==> src/rtl/krn_sop_pos_pkg.sv <==
// krn_sop_pos_pkg: truth-table constant, term counts and index helper for F = Sm(0,1,2,5,8,9,10)
package krn_sop_pos_pkg;
  localparam logic [15:0] F_TRUTH = 16'h0727;
  localparam int MINTERMS = 7;
  localparam int MAXTERMS = 9;
  function automatic logic [3:0] idx4(input logic a, input logic b, input logic c, input logic d);
    return {a, b, c, d};
  endfunction
endpackage

==> src/rtl/krn_sop_pos_eval.sv <==
// krn_sop_pos_eval: independent minimal/SOP/POS evaluations of F, plus table lookup under KSP_ORACLE_CHECK_EN
module krn_sop_pos_eval
  import krn_sop_pos_pkg::*;
(
  input  logic a,
  input  logic b,
  input  logic c,
  input  logic d,
`ifdef KSP_ORACLE_CHECK_EN
  output logic f_tab_c,
`endif
  output logic f_krn_c,
  output logic f_sop_c,
  output logic f_pos_c
);
  assign f_krn_c = (~b & ~c) | (~b & ~d) | (~a & ~c & d);
  assign f_sop_c = (~a & ~b & ~c & ~d) | (~a & ~b & ~c & d) | (~a & ~b & c & ~d) |
                   (~a & b & ~c & d) | (a & ~b & ~c & ~d) | (a & ~b & ~c & d) |
                   (a & ~b & c & ~d);
  assign f_pos_c = (a | b | ~c | ~d) & (a | ~b | c | d) & (a | ~b | ~c | d) &
                   (a | ~b | ~c | ~d) & (~a | b | ~c | ~d) & (~a | ~b | c | d) &
                   (~a | ~b | c | ~d) & (~a | ~b | ~c | d) & (~a | ~b | ~c | ~d);
`ifdef KSP_ORACLE_CHECK_EN
  assign f_tab_c = F_TRUTH[idx4(a, b, c, d)];
`endif
endmodule

==> src/rtl/krn_sop_pos.sv <==
// krn_sop_pos: registered three-way evaluator of F with mismatch flag and saturating error count; KSP_ORACLE_CHECK_EN adds a table oracle
module krn_sop_pos
  import krn_sop_pos_pkg::*;
#(
  parameter int CNT_W = 8
) (
  input  logic             clk,
  input  logic             rst,
  input  logic             in_valid,
  input  logic             a,
  input  logic             b,
  input  logic             c,
  input  logic             d,
  output logic             out_valid,
  output logic             f_krn,
  output logic             f_sop,
  output logic             f_pos,
  output logic             mismatch,
  output logic [CNT_W-1:0] err_cnt
);
  logic f_krn_c, f_sop_c, f_pos_c, mm_c;
  logic out_valid_d, f_krn_d, f_sop_d, f_pos_d, mismatch_d;
  logic out_valid_q, f_krn_q, f_sop_q, f_pos_q, mismatch_q;
  logic [CNT_W-1:0] err_cnt_d, err_cnt_q;
`ifdef KSP_ORACLE_CHECK_EN
  logic f_tab_c;
`endif
  krn_sop_pos_eval u_eval (
    .a(a),
    .b(b),
    .c(c),
    .d(d),
`ifdef KSP_ORACLE_CHECK_EN
    .f_tab_c(f_tab_c),
`endif
    .f_krn_c(f_krn_c),
    .f_sop_c(f_sop_c),
    .f_pos_c(f_pos_c)
  );
`ifdef KSP_ORACLE_CHECK_EN
  assign mm_c = !((f_krn_c == f_sop_c) && (f_sop_c == f_pos_c) && (f_pos_c == f_tab_c));
`else
  assign mm_c = !((f_krn_c == f_sop_c) && (f_sop_c == f_pos_c));
`endif
  always_comb begin
    out_valid_d = in_valid;
    f_krn_d = in_valid ? f_krn_c : f_krn_q;
    f_sop_d = in_valid ? f_sop_c : f_sop_q;
    f_pos_d = in_valid ? f_pos_c : f_pos_q;
    mismatch_d = in_valid & mm_c;
    err_cnt_d = (mismatch_d && err_cnt_q != '1) ? err_cnt_q + CNT_W'(1) : err_cnt_q;
  end
  always_ff @(posedge clk) begin
    if (rst) begin
      out_valid_q <= 1'b0;
      f_krn_q <= 1'b0;
      f_sop_q <= 1'b0;
      f_pos_q <= 1'b0;
      mismatch_q <= 1'b0;
      err_cnt_q <= '0;
    end else begin
      out_valid_q <= out_valid_d;
      f_krn_q <= f_krn_d;
      f_sop_q <= f_sop_d;
      f_pos_q <= f_pos_d;
      mismatch_q <= mismatch_d;
      err_cnt_q <= err_cnt_d;
    end
  end
  assign out_valid = out_valid_q;
  assign f_krn = f_krn_q;
  assign f_sop = f_sop_q;
  assign f_pos = f_pos_q;
  assign mismatch = mismatch_q;
  assign err_cnt = err_cnt_q;
endmodule

==> config.mk <==
export PLATFORM = asap7
export DESIGN_NAME = krn_sop_pos
export DESIGN_NICKNAME = d
export VERILOG_FILES = /design/src/rtl/krn_sop_pos_pkg.sv /design/src/rtl/krn_sop_pos_eval.sv /design/src/rtl/krn_sop_pos.sv
export SDC_FILE = /design/constraint.sdc
export NUM_CORES = 1
export LEC_CHECK = 0
export BUFFER_PORTS_ARGS = -buffer_cell BUFx2_ASAP7_75t_R
export CAP_MARGIN = 20
export CORE_MARGIN = 2.5
export CORE_UTILIZATION = 30
export CORNER = TC
export DETAILED_ROUTE_END_ITERATION = 12
export GPL_ROUTABILITY_DRIVEN = 0
export GPL_TIMING_DRIVEN = 0
export MAX_ROUTING_LAYER = M5
export PLACE_DENSITY = 0.5
export RECOVER_POWER = 50
export SETUP_SLACK_MARGIN = 20.0
export SLEW_MARGIN = 40
export SYNTH_ARGS = -nofsm -noshare
export SYNTH_HDL_FRONTEND = slang
export SYNTH_HIERARCHICAL = 1
export SYNTH_MINIMUM_KEEP_SIZE = 0
export SYNTH_SLANG_ARGS = --single-unit
==> constraint.sdc <==
# times in ps, capacitances in fF
create_clock -name clk -period 770 [get_ports clk]
set_clock_uncertainty 10 [all_clocks]
set_input_delay 154 -clock clk [delete_from_list [all_inputs] [get_ports clk]]
set_output_delay 154 -clock clk [all_outputs]
set_load 2 [all_outputs]
==> results.py <==
metrics = {
    "status": {
        "status": "finished, final reports clean",
    },
    "run": {
        "max-cap-violations": 0,
    },
    "power": {
        "power.leakage_nw": 10.12,
        "vdd_drop_max_mv": 1.231,
        "powerDensity_mw_per_mm2": 3252,
    },
    "setup_path": {
        "reg2reg_to": "err_cnt[6]",
        "cp_data_arrival_time_ps": 422,
        "path_cells": "BUFx2, INVx2, OA21x2, AOI21x1, BUFx2, NOR3x1, OR4x1, BUFx6f, OR5x1, OA211x2",
        "slowest_delay_ps": 47,
        "r2r_cells": 5,
        "startpoint_type": "input pin",
        "cp-end-kind": "flop",
        "worst-setup-path-type": "in -> reg",
        "worstPathRequired_ps": 798,
        "r2r_slack_ps": 482,
        "rr_startpoint": "err_cnt[0]",
        "cp_max_fo": 8,
        "slowest_stage": "OR5x1",
        "cp_common_cell": "BUFx2",
    },
    "synth": {
        "avgSynthCellArea_um2": 0.1218,
        "synth_fp_nets": 84,
        "synth.most_common_cell": "INVx1",
        "syn-cell-area_um2": 9.375,
        "yosysTopAreaCell": "DFFHQNx1",
        "netlist_instances": 77,
        "async_flop_share_pct": 0,
        "synth_top_flop_cell": "DFFHQNx1",
        "synth_area_leaders": "DFFHQNx1 (40%), INVx1 (6.5%), OAI21x1 (6.2%)",
        "synth_warnings": 33,
        "ys_ff_latch": 13,
        "synth.distinct_cells": 19,
        "synth_top_area_share_pct": 40.44,
        "ys_top_cells_by_count": "INVx1 (14), DFFHQNx1 (13), AND3x1 (6), OR3x1 (6), OAI21x1 (5)",
        "ys_seq_area_share_pct": 40.44,
    },
    "final_layout": {
        "postLayoutCoreUtil_pct": 43.03,
        "drive_above_1_share_pct": 39.00,
        "nets": 108,
        "diodes": 0,
        "area_growth_pct": 29.70,
    },
    "die": {
        "core_area_um2": 28.26,
        "rows": 19,
        "die-area_um2": 112.1,
        "boundaryPins": 20,
        "die_height_um": 10.59,
        "die_x_um": 10.59,
        "initial_core_util_pct": 33.18,
    },
    "cts": {
        "h-tree-depth": 1,
        "insertion_delay_ps": 42,
        "cts_buffer_depth": 2,
        "cts_root_buffer": "BUFx2",
        "clock_sinks": 13,
        "cts_setup_buffers": 0,
        "clk_pin_slew_ps": 24,
        "cts_tree": "built",
        "cts_resized": 0,
        "postCtsHoldBufs": 0,
        "cts_buffers": 3,
    },
    "timing": {
        "setup_tns_ps": 0,
        "fmax_ghz": 2.540,
        "grt_setup_unrepaired": "no",
        "slew_viol_final": 0,
        "min_period_over_period_pct": 51.13,
        "period_needed_ps": 393.7,
        "setup_viol": 0,
        "max-slew-margin-rel_pct": 82.26,
        "hold_violations": 0,
        "worst_pin_slew_ps": 56.76,
    },
    "drt": {
        "viasPerCell": 4.826,
        "routedWlPerCell_um": 1.333,
        "drc": 0,
        "drtAntennaViolNets": 0,
        "drtIter0Drc": 28,
        "wl_m2_um": 66,
        "drt_wl_total_um": 184,
        "wl_m3_um": 82,
        "dr.pass1.iters": 2,
        "vias": 666,
        "dr_wl_m4_um": 25,
    },
    "worst_hold_path": {
        "hold_path.class": "reg -> reg",
        "min_to": "err_cnt[3]",
        "holdPathStages": 1,
        "min_from": "err_cnt[3]",
    },
    "global_route": {
        "grt_overflow": 0,
        "grt_usage_pct": 2.734,
        "grt_pass1_vias": 623,
        "grt_first_pass_wirelength_um": 293,
        "grt_max_degree": 11,
    },
    "place": {
        "port_buffers": 19,
        "dp_hpwl_um": 153.8,
    },
}
## worst max-delay path, delay by kind of cell
kind,cells,cell delay (ps)
AO/OA/AOI/OAI,3,83
buffers and inverters,4,77
AND/OR/NAND/NOR,3,105
## stage by stage
stage | hold WS [ps] | area, µm² | worst slack, ps | std cells | total power [mW]
floorplan | 44.65 | 9.375 | 362.4 | 77 | 0.02666
global placement | 47.67 | 11.87 | 332.5 | 134 | 0.02867
detailed placement | 48.60 | 11.87 | 330.8 | 134 | 0.02872
CTS | 48.20 | 12.16 | 377.3 | 138 | 0.04012
global route | 49.80 | 12.16 | 370.2 | 138 | 0.04103
finish | 47.71 | 12.16 | 376.3 | 138 | 0.03955
## how the worst max path moves through the flow
stage	from	endpoint	slack, ps
after floorplan	d	err_cnt[6]	362
after global placement	d	err_cnt[6]	332
after detailed placement	d	err_cnt[6]	331
after CTS	d	err_cnt[6]	377
after global routing	d	err_cnt[6]	370
final	d	err_cnt[6]	376
## area by class of cell
cell class	count	area (µm²)
clock buffer	4	0.2916
buffer	6	0.5249
fill	162	16.10
tap	38	1.108
multi-input combinational	42	4.330
inverter	16	0.7290
sequential	13	3.791
timing repair buffer	19	1.385
## registers in the layout, indices dropped and copies added, names as in the netlist
| signal | cells |
|---|---|
| f_sop | 1 |
| f_krn | 1 |
| f_pos | 1 |
| out_valid | 1 |
| err_cnt | 8 |
| mismatch | 1 |
## kinds of logic (layout without fill, tap and decap cells)
logic type             Yosys count  in the layout  synth area share [%]
buffers and inverters           22             45                 13.37
AOI/OAI and AO/OA               13             13                 15.86
DFF                             13             13                 40.44
and+or+nand+nor                 29             29                 30.33
## cell usage in the layout (no fill, tap or decap)
master    count
OR5x1         1
NOR3x1        3
DFFHQNx1     13
AND3x1        6
AOI21x1       2
BUFx3         1
BUFx6f        1
OR2x2         1
BUFx2        27
INVx1        14
INVx2         2
OA21x2        2
NAND2x1       4
OAI21x1       5
OA211x2       4
OR4x1         4
OR3x1         6
AND2x2        1
NOR2x1        3
## power breakdown
group | internal, mW | switching [mW] | leakage [nW] | total (mW)
clock network | 0.00528 | 0.00654 | 0.273 | 0.0118
logic | 0.00297 | 0.00319 | 6.95 | 0.00616
registers | 0.0208 | 0.000762 | 2.90 | 0.0216
## layer usage
metal | part of all wire, % | vias to the layer above | GRT usage (%)
M7 | 0 | - | -
M3 | 45 | 28 | 3.592
M6 | 0 | 0 | -
M1 | - | 297 | -
M5 | 4.9 | 0 | 0.6892
M4 | 14 | 11 | 2.297
M2 | 36 | 330 | 3.882
Power figures use the tool's default switching activity.
